==> src/rtl/stb_pkg.sv <==
// Shared types and default widths for the store-buffer / data-cache arbiter.
package stb_pkg;

  localparam int DEF_ADDR_WIDTH   = 32;
  localparam int DEF_DATA_WIDTH   = 32;
  localparam int DEF_CNT_WIDTH    = 4;
  localparam int DEF_HIGH_WM      = 6;
  localparam int DEF_STARVE_LIMIT = 8;

  typedef enum logic [1:0] {
    IDLE    = 2'b00,
    LD_BUSY = 2'b01,
    ST_BUSY = 2'b10
  } arb_state_t;

endpackage

==> src/rtl/stb_arb_starve_cnt.sv <==
// Saturating wait counter; sat_o tells the arbiter the STB drain has waited long enough.
module stb_arb_starve_cnt
  import stb_pkg::*;
#(
  parameter int STARVE_LIMIT = DEF_STARVE_LIMIT
) (
  input  logic clk,
  input  logic rst_n,
  input  logic inc,
  input  logic clr,
  output logic sat_o
);

  localparam int CW = $clog2(STARVE_LIMIT + 1);
  localparam logic [CW-1:0] LIMIT = CW'(STARVE_LIMIT);

  logic [CW-1:0] cnt;

  // Clear has priority so a drain grant restarts the wait even if inc is high.
  always_ff @(posedge clk) begin
    if (!rst_n) begin
      cnt <= '0;
    end else if (clr) begin
      cnt <= '0;
    end else if (inc && (cnt != LIMIT)) begin
      cnt <= cnt + CW'(1);
    end
  end

  assign sat_o = (cnt == LIMIT);

endmodule

==> src/rtl/stb_dcache_arbiter.sv <==
// Arbitrates the single data-cache port between LSU loads and STB drain writes.
module stb_dcache_arbiter
  import stb_pkg::*;
#(
  parameter int ADDR_WIDTH   = DEF_ADDR_WIDTH,
  parameter int DATA_WIDTH   = DEF_DATA_WIDTH,
  parameter int CNT_WIDTH    = DEF_CNT_WIDTH,
  parameter int HIGH_WM      = DEF_HIGH_WM,
  parameter int STARVE_LIMIT = DEF_STARVE_LIMIT
) (
  input  logic                    clk,
  input  logic                    rst_n,
  input  logic                    ld_req_i,
  input  logic [ADDR_WIDTH-1:0]   ld_addr_i,
  input  logic                    ld_hazard_i,
  output logic                    ld_ack_o,
  output logic [DATA_WIDTH-1:0]   ld_rdata_o,
  input  logic                    stb_req_i,
  input  logic [ADDR_WIDTH-1:0]   stb_addr_i,
  input  logic [DATA_WIDTH-1:0]   stb_wdata_i,
  input  logic [DATA_WIDTH/8-1:0] stb_sel_byte_i,
  input  logic [CNT_WIDTH-1:0]    stb_count_i,
  output logic                    stb_ack_o,
  input  logic                    fence_i,
  output logic                    fence_done_o,
  output logic                    dcache_req_o,
  output logic                    dcache_w_en_o,
  output logic [ADDR_WIDTH-1:0]   dcache_addr_o,
  output logic [DATA_WIDTH-1:0]   dcache_wdata_o,
  output logic [DATA_WIDTH/8-1:0] dcache_sel_byte_o,
  input  logic                    dcache_ack_i,
  input  logic [DATA_WIDTH-1:0]   dcache_rdata_i
);

  localparam logic [CNT_WIDTH-1:0] HIGH_WM_C = CNT_WIDTH'(HIGH_WM);

  arb_state_t state, state_next;
  logic       fence_pending;
  logic       starve_sat;
  logic       st_prio;
  logic       ld_grant;
  logic       st_grant;

  stb_arb_starve_cnt #(
    .STARVE_LIMIT(STARVE_LIMIT)
  ) u_starve (
    .clk  (clk),
    .rst_n(rst_n),
    .inc  (stb_req_i && (state != ST_BUSY)),
    .clr  (!stb_req_i || st_grant),
    .sat_o(starve_sat)
  );

  always_ff @(posedge clk) begin
    if (!rst_n) begin
      state <= IDLE;
    end else begin
      state <= state_next;
    end
  end

  // Fence uses the registered flag, so a fence arriving with a load grant does not block that grant.
  always_comb begin
    state_next = state;
    ld_grant   = 1'b0;
    st_grant   = 1'b0;
    st_prio    = stb_req_i && (fence_pending || (ld_req_i && ld_hazard_i) ||
                               (stb_count_i >= HIGH_WM_C) || starve_sat);
    case (state)
      IDLE: begin
        if (st_prio) begin
          st_grant = 1'b1;
        end else if (ld_req_i && !ld_hazard_i && !fence_pending) begin
          ld_grant = 1'b1;
        end else if (stb_req_i) begin
          st_grant = 1'b1;
        end
        if (st_grant) begin
          state_next = ST_BUSY;
        end else if (ld_grant) begin
          state_next = LD_BUSY;
        end
      end
      LD_BUSY: if (dcache_ack_i) state_next = IDLE;
      ST_BUSY: if (dcache_ack_i) state_next = IDLE;
      default: state_next = IDLE;
    endcase
  end

  always_ff @(posedge clk) begin
    if (!rst_n) begin
      fence_pending <= 1'b0;
    end else if (fence_done_o) begin
      fence_pending <= 1'b0;
    end else if (fence_i) begin
      fence_pending <= 1'b1;
    end
  end

  // Request fields are captured at the grant edge and held for the whole busy period.
  always_ff @(posedge clk) begin
    if (!rst_n) begin
      dcache_w_en_o     <= 1'b0;
      dcache_addr_o     <= '0;
      dcache_wdata_o    <= '0;
      dcache_sel_byte_o <= '0;
    end else if (st_grant) begin
      dcache_w_en_o     <= 1'b1;
      dcache_addr_o     <= stb_addr_i;
      dcache_wdata_o    <= stb_wdata_i;
      dcache_sel_byte_o <= stb_sel_byte_i;
    end else if (ld_grant) begin
      dcache_w_en_o     <= 1'b0;
      dcache_addr_o     <= ld_addr_i;
      dcache_wdata_o    <= '0;
      dcache_sel_byte_o <= '0;
    end
  end

  assign dcache_req_o = (state != IDLE);
  assign ld_ack_o     = (state == LD_BUSY) && dcache_ack_i;
  assign ld_rdata_o   = ld_ack_o ? dcache_rdata_i : '0;
  assign stb_ack_o    = (state == ST_BUSY) && dcache_ack_i;
  assign fence_done_o = (state == IDLE) && fence_pending && !stb_req_i;

endmodule

==> config.mk <==
export PLATFORM = asap7
export DESIGN_NAME = stb_dcache_arbiter
export DESIGN_NICKNAME = d
export VERILOG_FILES = /design/src/rtl/stb_pkg.sv /design/src/rtl/stb_arb_starve_cnt.sv /design/src/rtl/stb_dcache_arbiter.sv
export SDC_FILE = /design/constraint.sdc
export NUM_CORES = 1
export LEC_CHECK = 0
export BUFFER_PORTS_ARGS = -buffer_cell BUFx2_ASAP7_75t_R
export CAP_MARGIN = 30
export CORE_UTILIZATION = 30
export CORNER = WC
export CTS_CLUSTER_SIZE = 40
export DETAILED_ROUTE_END_ITERATION = 7
export GPL_ROUTABILITY_DRIVEN = 1
export PLACE_DENSITY_LB_ADDON = 0.15
export SETUP_SLACK_MARGIN = 20.0
export SYNTH_ARGS = -nofsm -noshare
export SYNTH_HDL_FRONTEND = slang
export SYNTH_SLANG_ARGS = --single-unit
==> constraint.sdc <==
# times in ps, capacitances in fF
create_clock -name clk -period 762 [get_ports clk]
set_clock_uncertainty 10 [all_clocks]
set_input_delay 0 -clock clk [delete_from_list [all_inputs] [get_ports clk]]
set_output_delay 0 -clock clk [all_outputs]
set_load 2 [all_outputs]
Yosys cells after proc, flatten, opt, wreduce, memory -nomap -nowiden

Index checks and enable logic that the tools add are counted.

Add/sub/neg operators: 1
Multiply operators: 0
Div/mod/pow operators: 0
$lt $le $gt $ge: 1
Equal/unequal tests: 7
Shift operators: 0
Mux-type cells: 22
Bitwise gates (word level): 1
Reductions and logical operators: 24

Operator list:

| cell                                                                     | number |
|---|---|
| 32-bit two-way mux                                                       | 5 |
| 1-bit two-way mux                                                        | 11 |
| 1-bit logical AND                                                        | 10 |
| 4-bit two-way mux                                                        | 2 |
| 2-bit two-way mux                                                        | 3 |
| 2-bit OR reduction                                                       | 3 |
| 4-bit by 1-bit adder with 4-bit output (second input constant)           | 1 |
| 4-bit equality test (second input constant)                              | 1 |
| 4-bit by 3-bit >= comparator with 1-bit output (second input constant)   | 1 |
| 1-bit logical OR                                                         | 4 |
| 4-bit inequality test (second input constant)                            | 1 |
| 2-bit case mux with 2 select lines                                       | 1 |
| 2-bit nonzero test                                                       | 2 |
| 1-bit zero test                                                          | 3 |
| 3-bit by 2-bit inequality test with 1-bit output (second input constant) | 1 |
| 2-bit by 1-bit equality test with 1-bit output (second input constant)   | 1 |
| 2-bit equality test (second input constant)                              | 1 |
| 2-bit zero test                                                          | 1 |
| 2-bit by 1-bit inequality test with 1-bit output (second input constant) | 1 |
| 2-bit inequality test (second input constant)                            | 1 |
| 2-bit AND reduction                                                      | 1 |
| 1-bit inverter                                                           | 1 |

Bits in registers: 76
Latch bits: 0
RAM bits: 0
Bits in read-only memories: 0
Word-level logic and storage cells: 63
Memories: 0

Longest topological paths before layout

Gate-level depths: netlist of the first run.

Depth after elaboration: 10
Depth in mapped cells: 8

By module

A second synthesis of the first run with hierarchy kept.

Cell total of the unflattened synthesis: 514
Area total of the unflattened synthesis: 60.230 um2

Modules (own cells, without submodules):

| module             | times used | cells an instance | area an instance (um2) |
|---|---|---|---|
| stb_dcache_arbiter | 1          | 488               | 56.920 |
| stb_arb_starve_cnt | 1          | 26                | 3.310 |

Worst setup path after synthesis of the first run

OpenSTA, ideal clock, no wires.

Path type: register to register
Start: register state[0]
End: register dcache_addr_o[10]
Library setup time: 7.9 ps
Arrival time: 413.3 ps
Path slack: 330.8 ps
Stages on the path, launching flop included: 9
Buffers on the path: 4
Period minus slack after synthesis: 431.2 ps
Cells stage by stage: DFFHQNx1 -> AND2x2 -> BUFx3 -> OA211x2 -> BUFx12f -> BUFx12f -> OR3x1 -> OA211x2 -> BUFx6f

Word-level cells in the longest chain between the ends: 3
Elaborated cells between the ends (all ways): 5
Classes of those cells: mux: 3; reduce/logical: 2

RTL lines:

| item                                                            | RTL line                  | source |
|---|---|---|
| start, declared                                                 | stb_dcache_arbiter.sv:37  | `arb_state_t state, state_next;` |
| start signal, assigned                                          | stb_dcache_arbiter.sv:58  | `state <= state_next;` |
| 2-bit zero test *                                               | stb_dcache_arbiter.sv:69  | `case (state)` |
| 1-bit two-way mux                                               | stb_dcache_arbiter.sv:69  |  |
| 32-bit two-way mux / 2-bit nonzero test (equally long branches) | --                        |  |
| end signal, assigned                                            | stb_dcache_arbiter.sv:109 | `dcache_addr_o <= stb_addr_i;` |
| end signal, assigned                                            | stb_dcache_arbiter.sv:114 | `dcache_addr_o <= ld_addr_i;` |
| end, declared                                                   | stb_dcache_arbiter.sv:28  | `output logic [ADDR_WIDTH-1:0] dcache_addr_o,` |

Mark *: on every way between the ends. The rest lies on a longest branch, timed or not.
A chain may end at the register's enable or synchronous reset.

Worst setup path in the final report of the first run

Start: register state[0]
End: register dcache_addr_o[28]

Same word-level chain as after synthesis.

==> results.md, run 1 <==
- Outcome: complete, no violations
- Clock slew at reported path FFs: 38 ps
- Storage element area: roughly 22 um2
- Mapped Cells: 489
- Slew of the pin with the lowest slew margin: 259 ps
- RD Place Congestion: 0.530
- Area leader, netlist: DFFHQNx1
- CTS sink cnt: 76
- Antenna Cells: 0
- Total power draw: 250 uW
- Total congestion overflow: 0
- Die area: approximately 260 um2
- Io pins: 248
- Avg WL per Cell: about 1.7 um
- Yosys cell types: 26
- DRC: 0
- RSZ-0062 raised after global routing: false
- Flops & latches, synth: 76
- Syn Nets: between 600 and 700
- Compound-Gate Fraction of Synth Area: a little over a quarter
- CTS tree: done
- Share of flip-flops with an asynchronous set or reset: 0%
- Share of cells above drive strength 1: around two thirds
- Port bufs: between 200 and 250
- Adder-cell share of the synthesized area: 0%
- Setup CP Type: flip-flop to flip-flop
- Fin worst setup slack: about 160 ps
- HPWL Detailed: ~1200 um
- Worst Setup Start Kind: flip-flop
- Final setup viols: 0
- Yosys top cell area share: between 30% and 40%
- Uppermost layer routed: M5
- Pin count of the biggest net entering global routing: between 70 and 80
- Max Fclk: about 1.7 GHz
- Antenna Nets Post-Route: 0
- Vias per cell: between 5 and 6
- Vias: ~6,000
- Worst hold-check path type: input pin to flip-flop
- Chip width: between 15 and 20 um
- Root Driver: BUFx4
- Fraction of synthesized cell area in xor and xnor cells: less than 1%
- Starting Density: between 30% and 40%
- Worst-path maximum fanout: 36
- Most common cell in the netlist: INVx1
- Post-Route WL: between 1500 and 2000 um
- Drt pass-1 iters: 3
- Nets: around 1,100
- Number of buffers created by CTS: 9
- Max Transition Viols Final: 0
- Drt initial violations: 62
- YS warnings: 1
- Fin Setup TNS: 0 ps
- Critical path data required time: roughly 840 ps
- Die height: between 15 and 20 um
- Worst VDD drop: 0.818 mV
- Dpl ws: around 200 ps
- Period utilization: about four fifths
- Gr usage total: 7.71%
- Worst skew pair latency: 95 ps
- WL M4: about 170 um
- Synth-to-Final Area Change: 54.4%
- Max Cap Viol: 0
- Crit path DAT: ~680 ps
- Leak: roughly 1300 nW
- # fillers: around 1,000
- Clock buffer depth: 2
- Top FF cell, synth: DFFHQNx1
- Pwr/cell area: ~2700 nW/um2
- Worst slew margin: about a fifth
- Largest family of logic cells by synthesized area: compound AO/OA/AOI/OAI gates
- Post-Syn Area: ~60 um2
- M3 WL post-DR: ~790 um
- CTS resizes: 0
- Endpoints failing hold: 0
- Vias in the first global route: 5,867
- Cell Rows: 52
- Global-route wire length before repair: 2650 um
- Sequential element share of the synthesized area: 36.4%
- H-tree Lvls: 3
- Core footprint: approximately 200 um2
- Dominant cells by area after synthesis: DFFHQNx1, AND2x2, AO22x1
- Multi-input logic area: roughly 27 um2
- Period minus WS final: about 600 ps
- M2 Routed Length: approximately 670 um
- Avg Cell Area, Syn: 0.125 um2
- Top cells by count, synth: INVx1, DFFHQNx1, AND2x2
- Simple-Gate Fraction of Synth Area: around 17%
- Crit. End Element: flip-flop
cell families after synthesis:
logic type / Yosys count
buffers and inverters: 147
AOI/OAI and AO/OA: 145
and+or+nand+nor: 119
DFF: 76
xor gates and xnor gates: 2
what timing repair did:
action                                 4_1_cts  5_1_grt
setup buffers                                0        0
hold buffers                               160       77
endpoints found under the hold margin       75       35
registers in the layout, indices dropped and copies added, names as in the netlist:
register and cells:
dcache_addr_o 32, dcache_sel_byte_o 4, dcache_w_en_o 1, dcache_wdata_o 32, fence_pending 1, state 2, u_starve.cnt 4
layout make-up:
class                           count  share of cell area (%)
Clock inverter                      5                   0.744
Timing Repair Buffer              491                    38.2
Sequential cell                    76                    23.6
Multi-Input combinational cell    266                    29.2
Tap cell                          104                    3.23
Inverter                           79                    3.69
Clock buffer                       11                    1.41
routing by layer:
layer | up-vias | global-route usage [%]
M1 | 2459 | -
M2 | 2985 | 16.0
M3 | 386 | 14.9
M4 | 133 | 3.51
M5 | 0 | 3.35
M6 | 0 | 0
M7 | - | 0
layout by cell type (no fill, tap or decap), types with 9 or more instances in the layout:
cell / instances
BUFx2: 488
INVx1: 78
AO22x1: 36
DFFHQNx1: 76
OR3x1: 34
OA211x2: 34
BUFx4: 9
AO21x1: 37
AND2x2: 74
AOI21x1: 32
final timing paths:
path	from	end	slack, ps	cells after the start
setup reg to reg	state[0]$_SDFFE_PN0P_	dcache_addr_o[28]$_SDFFE_PN0P_	162	6
hold / removal	stb_wdata_i[30]	dcache_wdata_o[30]$_SDFFE_PN0P_	6	5
hold reg to reg	u_starve.cnt[2]$_SDFFE_PP0P_	u_starve.cnt[2]$_SDFFE_PP0P_	104	2
setup / recovery	state[0]$_SDFFE_PN0P_	dcache_addr_o[28]$_SDFFE_PN0P_	162	6
critical path, cell delays in order (launching register included):
cell	delay [ps]
DFFHQNx1	103
AND2x2	85
OA211x2	153
BUFx5	95
OR3x1	54
OA211x2	54
BUFx2	32
where the power goes:
part	switching (mW)	leakage (nW)	internal, mW	total [mW]
Clock	0.0368	31.6	0.0285	0.0653
Combinational	0.0333	1050	0.0452	0.0796
Sequential	0.00350	204	0.102	0.105
Total	0.0736	1280	0.175	0.250
metrics by stage:
stage / instances / hold slack (ps) / instance area, um2 / utilization (%)
after global placement: 779 / 38.0 / 74.7 / 37.5
final: 1032 / 5.78 / 94.0 / 47.1
after global routing: 1032 / 0.123 / 94.0 / 47.1
after detailed placement: 779 / 38.5 / 74.7 / 37.5
after CTS: 955 / -37.5 / 88.4 / 44.3
after floorplan: 489 / -6.71 / 60.9 / -
Note: power is estimated with default switching activity, not from simulation.
==> run 2, diff against run 1 <==
==> constraint.sdc (replaced) <==
# times in ps, capacitances in fF
create_clock -name clk -period 619 [get_ports clk]
set_clock_uncertainty 10 [all_clocks]
set_input_delay 0 -clock clk [delete_from_list [all_inputs] [get_ports clk]]
set_output_delay 0 -clock clk [all_outputs]
set_load 2 [all_outputs]
==> run 2 against run 1 <==
Effect of this change: die area stayed put; routed wire length increased by 2.8%; critical endpoint is now u_starve.cnt[3]$_SDFFE_PP0P_; flip-flop and latch count unchanged; largest cell class unchanged; clock power rose by 58%; sequential power is 24% higher; critical path type unchanged.
==> results.md, run 2 (synthesis gave the netlist of run 1 again) <==
- Total power draw: 331 uW (+32%)
- Final Cell Area: 95.2 um2 (+1.2%)
- Worst skew pair latency: 96 ps (about the same)
- Period utilization: 78.9% (+0.17 points)
- Synth-to-Final Area Change: 56.3%
- Avg WL per Cell: 1.72 um (+2.3%)
- Io pins: 248 (unchanged)
- Max Cap Viol: 0 (unchanged)
- Combinational Power Share: 29.8% (-2.0 points)
- Max Transition Viols Final: 0 (unchanged)
- Vias per cell: 5.81 (+0.50%)
- Post-CTS Hold Buffers: 160 (unchanged)
- Switching share of power: 28.2% (-1.2 points)
- Drt pass-1 iters: 4 (+1)
- Pwr/cell area: 3480 nW/um2 (+31%)
- HPWL Detailed: 1180 um (+0.99%)
- Cell Rows: 52 (unchanged)
- RSZ-0062 raised after global routing: false
- Antenna Cells: 0 (unchanged)
- R2r setup slk: 130 ps (-31 ps)
- # Post-CTS Setup Buffers: 0 (unchanged)
- Crit path DAT: 557 ps (-125 ps)
- Antenna Nets Post-Route: 0 (unchanged)
- Total congestion overflow: 0 (unchanged)
- Net Sw Power: 93.4 uW (+27%)
- Clock slew at reported path FFs: 41 ps (+3 ps)
- Layout Utilization: 47.7% (+0.59 points)
- Most frequent cells in the layout: BUFx2, INVx1, DFFHQNx1
- Global-route wire length before repair: 2700 um (+2.0%)
- Slew of the pin with the lowest slew margin: 236 ps (-23.2 ps)
- Worst hold-check path type: input pin to flip-flop
- Starting Density: 30.5% (unchanged)
- Final setup viols: 0 (unchanged)
- Leak: 1300 nW (+1.6%)
- H-tree Lvls: 3 (unchanged)
- DRC: 0 (unchanged)
- M2 Routed Length: 672 um (+0.75%)
- Drt initial violations: 74 (+19%)
- Clock power share: 31.0% (+4.9 points)
- Pin count of the biggest net entering global routing: 49 (-36%)
- M3 WL post-DR: 808 um (+2.5%)
- Critical path data required time: 687 ps (-157 ps)
- Biggest regs: dcache_addr_o (32), dcache_wdata_o (32)
- Chip width: 16.2 um (unchanged)
- Share of cells above drive strength 1: 67.1% (+0.18 points)
- CTS tree: done
- CTS sink cnt: 76 (unchanged)
- Storage element area: 22.2 um2 (unchanged)
- Clock buffer depth: 2 (unchanged)
- Flop pwr share: 39.1% (-3.0 points)
- Period minus WS final: 489 ps (-112 ps)
- Endpoints failing hold: 0 (unchanged)
- Outcome: complete, no violations
- Max Fclk: 2.05 GHz (+23%)
- # fillers: 1,054 (+0.96%)
- Core footprint: 199 um2 (unchanged)
- WL M4: 175 um (+2.9%)
- Fin Setup TNS: 0 ps (unchanged)
- Vias: 6,022 (+0.99%)
- Root Driver: BUFx4
- Worst slew margin: 26.2% (+7.2 points)
- CTS resizes: 0 (unchanged)
- Port bufs: 246 (unchanged)
- Uppermost layer routed: M5
- Die area: 264 um2 (unchanged)
- Crit. End Element: flip-flop
- Int Pwr: 237 uW (+35%)
- Most common cell after layout, fill and taps aside: BUFx2
- Worst-path maximum fanout: 37 (+2.8%)
- Worst Setup Start Kind: flip-flop
- Nets: 1,071 (+0.47%)
- Number of buffers created by CTS: 9 (unchanged)
- Post-Route WL: 1780 um (+2.8%)
- RD Place Congestion: 0.526 (-0.74%)
- Setup CP Type: flip-flop to flip-flop
- Multi-input logic area: 27.4 um2 (unchanged)
- Worst VDD drop: 1.09 mV (+33%)
- Gr usage total: 7.94% (+0.22 points)
- DP Area: 74.7 um2 (unchanged)
- Vias in the first global route: 5,821 (-0.78%)
- Die height: 16.2 um (unchanged)
-- run 2: final timing paths --
| path | from | end | cells past startpoint |
|---|---|---|---|
| max | u_starve.cnt[1]$_SDFFE_PP0P_ | u_starve.cnt[3]$_SDFFE_PP0P_ | 7 |
| min | rst_n | u_starve.cnt[0]$_SDFFE_PP0P_ | 2 |
| max reg2reg | u_starve.cnt[1]$_SDFFE_PP0P_ | u_starve.cnt[3]$_SDFFE_PP0P_ | 7 |
| min reg2reg | u_starve.cnt[2]$_SDFFE_PP0P_ | u_starve.cnt[2]$_SDFFE_PP0P_ | 2 |
-- run 2: routing by layer --
metal,vias up,track usage (%)
M3,408,15.2
M6,0,0
M5,0,4.13
M7,-,0
M2,3014,16.2
M1,2469,-
M4,131,3.47
-- run 2: area by class of cell --
cell class                 instances  area share, %
timing repair buffer             496           38.0
multi-input combinational        266           28.8
sequential                        76           23.3
inverter                          79           3.65
tap                              104           3.19
clock buffer                      12           2.10
clock inverter                     4          0.950
-- run 2: stage by stage --
| stage | hold slack, ps | setup slack (ps) | cells |
|---|---|---|---|
| after detailed placement | 37.8 | 145 | 780 |
| final | 4.67 | 130 | 1037 |
| after global routing | 0.110 | 110 | 1037 |
| after floorplan | -6.71 | 188 | 489 |
| after global placement | 37.4 | 148 | 780 |
| after CTS | -38.2 | 130 | 956 |
-- run 2: worst max-delay path: stages, from the launching register on --
cell,delay (ps)
DFFHQNx1,101
AND2x2,48
AO31x2,35
OA211x2,50
BUFx2,88
INVx1,56
AND4x1,54
BUFx2,29
-- run 2: power by group through the flow --
stage / Combinational [mW] / Clock, mW / Sequential [mW]
finish: 0.0988 / 0.103 / 0.130
global route: 0.104 / 0.108 / 0.130
CTS: 0.0914 / 0.105 / 0.130
detailed placement: 0.0751 / 0 / 0.134
global placement: 0.0749 / 0 / 0.134
floorplan: 0.0619 / 0 / 0.134
==> run 3, diff against run 2 <==
--- a/config.mk
+++ b/config.mk
@@ -5,6 +5,7 @@
 export SDC_FILE = /design/constraint.sdc
 export NUM_CORES = 1
 export LEC_CHECK = 0
+export ABC_AREA = 1
 export BUFFER_PORTS_ARGS = -buffer_cell BUFx2_ASAP7_75t_R
 export CAP_MARGIN = 30
 export CORE_UTILIZATION = 30
==> constraint.sdc (replaced) <==
# times in ps, capacitances in fF
create_clock -name clk -period 440 [get_ports clk]
set_clock_uncertainty 10 [all_clocks]
set_input_delay 0 -clock clk [delete_from_list [all_inputs] [get_ports clk]]
set_output_delay 0 -clock clk [all_outputs]
set_load 2 [all_outputs]
==> run 3 against run 2 <==
Effect of this change: register-to-register slack got worse by 110 ps; die area rose by 12%; clock-buffer cell count rose by 1; critical path depth rose by 1; highest routed layer unchanged.
==> results.md, run 3 <==
- Crit path DAT: 482 ps (-75 ps)
- Switching share of power: 32.3% (+4.1 points)
- Leak: 1370 nW (+5.2%)
- Cell Rows: 56 (+7.7%)
- Share of cells above drive strength 1: 51.8% (-15 points)
- Slew of the pin with the lowest slew margin: 191 ps (-45.5 ps)
- Period utilization: 94.5% (+16 points)
- Pwr/cell area: 4310 nW/um2 (+24%)
- Yosys cell types: 22 (-15%)
- H-tree Lvls: 3 (unchanged)
- Area leader, netlist: DFFHQNx1
- Post-Syn Area: 69.5 um2 (+14%)
- Gr usage total: 7.85% (-0.085 points)
- Pin count of the biggest net entering global routing: 38 (-22%)
- Avg Cell Area, Syn: 0.107 um2 (-14%)
- Clock power share: 24.9% (-6.1 points)
- Io pins: 248 (unchanged)
- Setup CP Type: flip-flop to flip-flop
- Antenna Cells: 0 (unchanged)
- Max Fclk: 2.40 GHz (+18%)
- Chip width: 17.2 um (+6.0%)
- Sequential element share of the synthesized area: 31.9% (-4.5 points)
- Global-route wire length before repair: 3060 um (+13%)
- Flop pwr share: 38.2% (-0.9 points)
- Root Driver: BUFx4
- Net Sw Power: 154 uW (+65%)
- Most common cell after layout, fill and taps aside: BUFx2
- Layout Utilization: 48.4% (+0.63 points)
- Worst Setup Start Kind: flip-flop
- M2 Routed Length: 739 um (+10%)
- Most common cell in the netlist: INVx1
- Vias: 6,906 (+15%)
- Antenna Nets Post-Route: 0 (unchanged)
- Worst VDD drop: 1.78 mV (+63%)
- Clock slew at reported path FFs: 38 ps (-2 ps)
- Most frequent cells in the layout: BUFx2, INVx1, NAND2x1
- Final setup viols: 0 (unchanged)
- Dominant cells by area after synthesis: DFFHQNx1, AOI21x1, NAND2x1
- RSZ-0062 raised after global routing: true
- Biggest regs: dcache_addr_o (32), dcache_wdata_o (32)
- Nets: 1,303 (+22%)
- Period minus WS final: 416 ps (-72.8 ps)
- Worst-path maximum fanout: 33 (-11%)
- Dpl ws: 46.3 ps (-98.8 ps)
- Syn Nets: 794 (+26%)
- RD Place Congestion: 0.576 (+9.5%)
- M3 WL post-DR: 903 um (+12%)
- DRC: 0 (unchanged)
- Avg WL per Cell: 1.54 um (-10%)
- Critical path data required time: 506 ps (-181 ps)
- Vias in the first global route: 6,629 (+14%)
- Mapped Cells: 651 (+33%)
- Core footprint: 229 um2 (+15%)
- Worst skew pair latency: 94 ps (-2 ps)
- Post-Route WL: 1970 um (+11%)
- Starting Density: 30.3% (-0.26 points)
- Drt initial violations: 75 (+1.4%)
- Clock buffer depth: 2 (unchanged)
- CTS sink cnt: 76 (unchanged)
- WL M4: 218 um (+25%)
- Crit. End Element: flip-flop
- Max Cap Viol: 0 (unchanged)
- Endpoints failing hold: 0 (unchanged)
- Fin worst setup slack: 24.1 ps (-106 ps)
- Fin Setup TNS: 0 ps (unchanged)
- HPWL Detailed: 1330 um (+13%)
- Share of flip-flops with an asynchronous set or reset: 0% (unchanged)
- Total congestion overflow: 0 (unchanged)
- Die height: 17.2 um (+6.0%)
- Worst hold-check path type: input pin to flip-flop
- Synth-to-Final Area Change: 59.7%
- Flops & latches, synth: 76 (unchanged)
- Outcome: complete, no violations
- Die area: 296 um2 (+12%)
- Worst slew margin: 40.4% (+14 points)
- CTS tree: done
- Max Transition Viols Final: 0 (unchanged)
- Vias per cell: 5.41 (-6.8%)
- Top FF cell, synth: DFFHQNx1
- Combinational Power Share: 36.9% (+7.1 points)
- Port bufs: 246 (unchanged)
- Number of buffers created by CTS: 9 (unchanged)
- Yosys top cell area share: 31.9% (-4.5 points)
- Int Pwr: 323 uW (+36%)
- Drt pass-1 iters: 6 (+2)
- YS warnings: 1 (unchanged)
- Top cells by count, synth: INVx1, NAND2x1, AOI21x1
[run 3: cell types whose count changed in the layout (fill, tap and decap cells not counted), moves of 7 or more]
cell | previous run | this run
NAND2x1 | 2 | 113
INVx1 | 78 | 179
AOI21x1 | 32 | 103
AND2x2 | 74 | 35
AO21x1 | 37 | 1
AO22x1 | 36 | 0
OA211x2 | 34 | 1
BUFx2 | 494 | 526
OAI21x1 | 1 | 33
NOR2x1 | 0 | 12
BUFx6f | 0 | 7
[run 3: timing repair]
item | 4_1_cts | 5_1_grt
hold endpoints to repair | 76 | 31
setup buffers | 1 | 3
resized for setup | 4 | 1
endpoints found under the setup margin | 33 | 35
hold buffers | 203 | 70
[run 3: cells by family after synthesis]
group                     after synthesis  synth area share, %
and+or+nand+nor                       208                 27.0
AOI/OAI and AO/OA                     141                 23.5
buffers and inverters                 223                 16.8
xor gates and xnor gates                3                0.692
DFF                                    76                 31.9
[run 3: power groups by stage]
stage	Clock [mW]	Sequential (mW)	Combinational, mW
global placement	0	0.189	0.144
global route	0.129	0.183	0.187
detailed placement	0	0.189	0.144
finish	0.119	0.183	0.177
floorplan	0	0.189	0.105
CTS	0.124	0.183	0.169
[run 3: worst paths after layout]
path | startpoint | end | slack [ps] | cells past startpoint
max reg2reg | fence_pending$_SDFFE_PP0P_ | dcache_wdata_o[12]$_SDFFE_PN0P_ | 24 | 8
max | fence_pending$_SDFFE_PP0P_ | dcache_wdata_o[12]$_SDFFE_PN0P_ | 24 | 8
min | stb_addr_i[9] | dcache_addr_o[9]$_SDFFE_PN0P_ | 4 | 7
min reg2reg | dcache_addr_o[14]$_SDFFE_PN0P_ | dcache_addr_o[14]$_SDFFE_PN0P_ | 92 | 3
[run 3: stage by stage]
step,hold WS [ps],power (mW),instances,area (um2)
after floorplan,-5.03,0.294,651,69.5
after global placement,39.8,0.334,984,88.7
after detailed placement,40.6,0.334,984,88.7
after CTS,-53.5,0.475,1203,106
after global routing,-1.04,0.499,1276,111
final,3.61,0.479,1276,111
[run 3: final cells by class]
cell class	count	area [um2]
inverter	183	8.09
multi-input combinational	352	35.6
fill	1253	118
clock inverter	2	0.146
tap	112	3.27
clock buffer	13	1.79
timing repair buffer	538	39.9
sequential	76	22.2
[run 3: routing by layer]
layer | global-route usage [%] | part of all wire [%] | up-vias
M3 | 14.9 | 46 | 420
M7 | 0 | 0 | -
M4 | 3.95 | 11 | 147
M2 | 16.9 | 37 | 3403
M6 | 0 | 0 | 0
M5 | 2.79 | 5.6 | 0
M1 | - | - | 2936
[run 3: worst max-delay path: stages, from the launching register on]
cell and delay [ps]:
DFFHQNx1 111, NAND2x1 38, NOR2x1 22, NAND2x1 22, OAI21x1 24, BUFx6f 48, OR3x1 58, AOI21x1 19
BUFx2 35
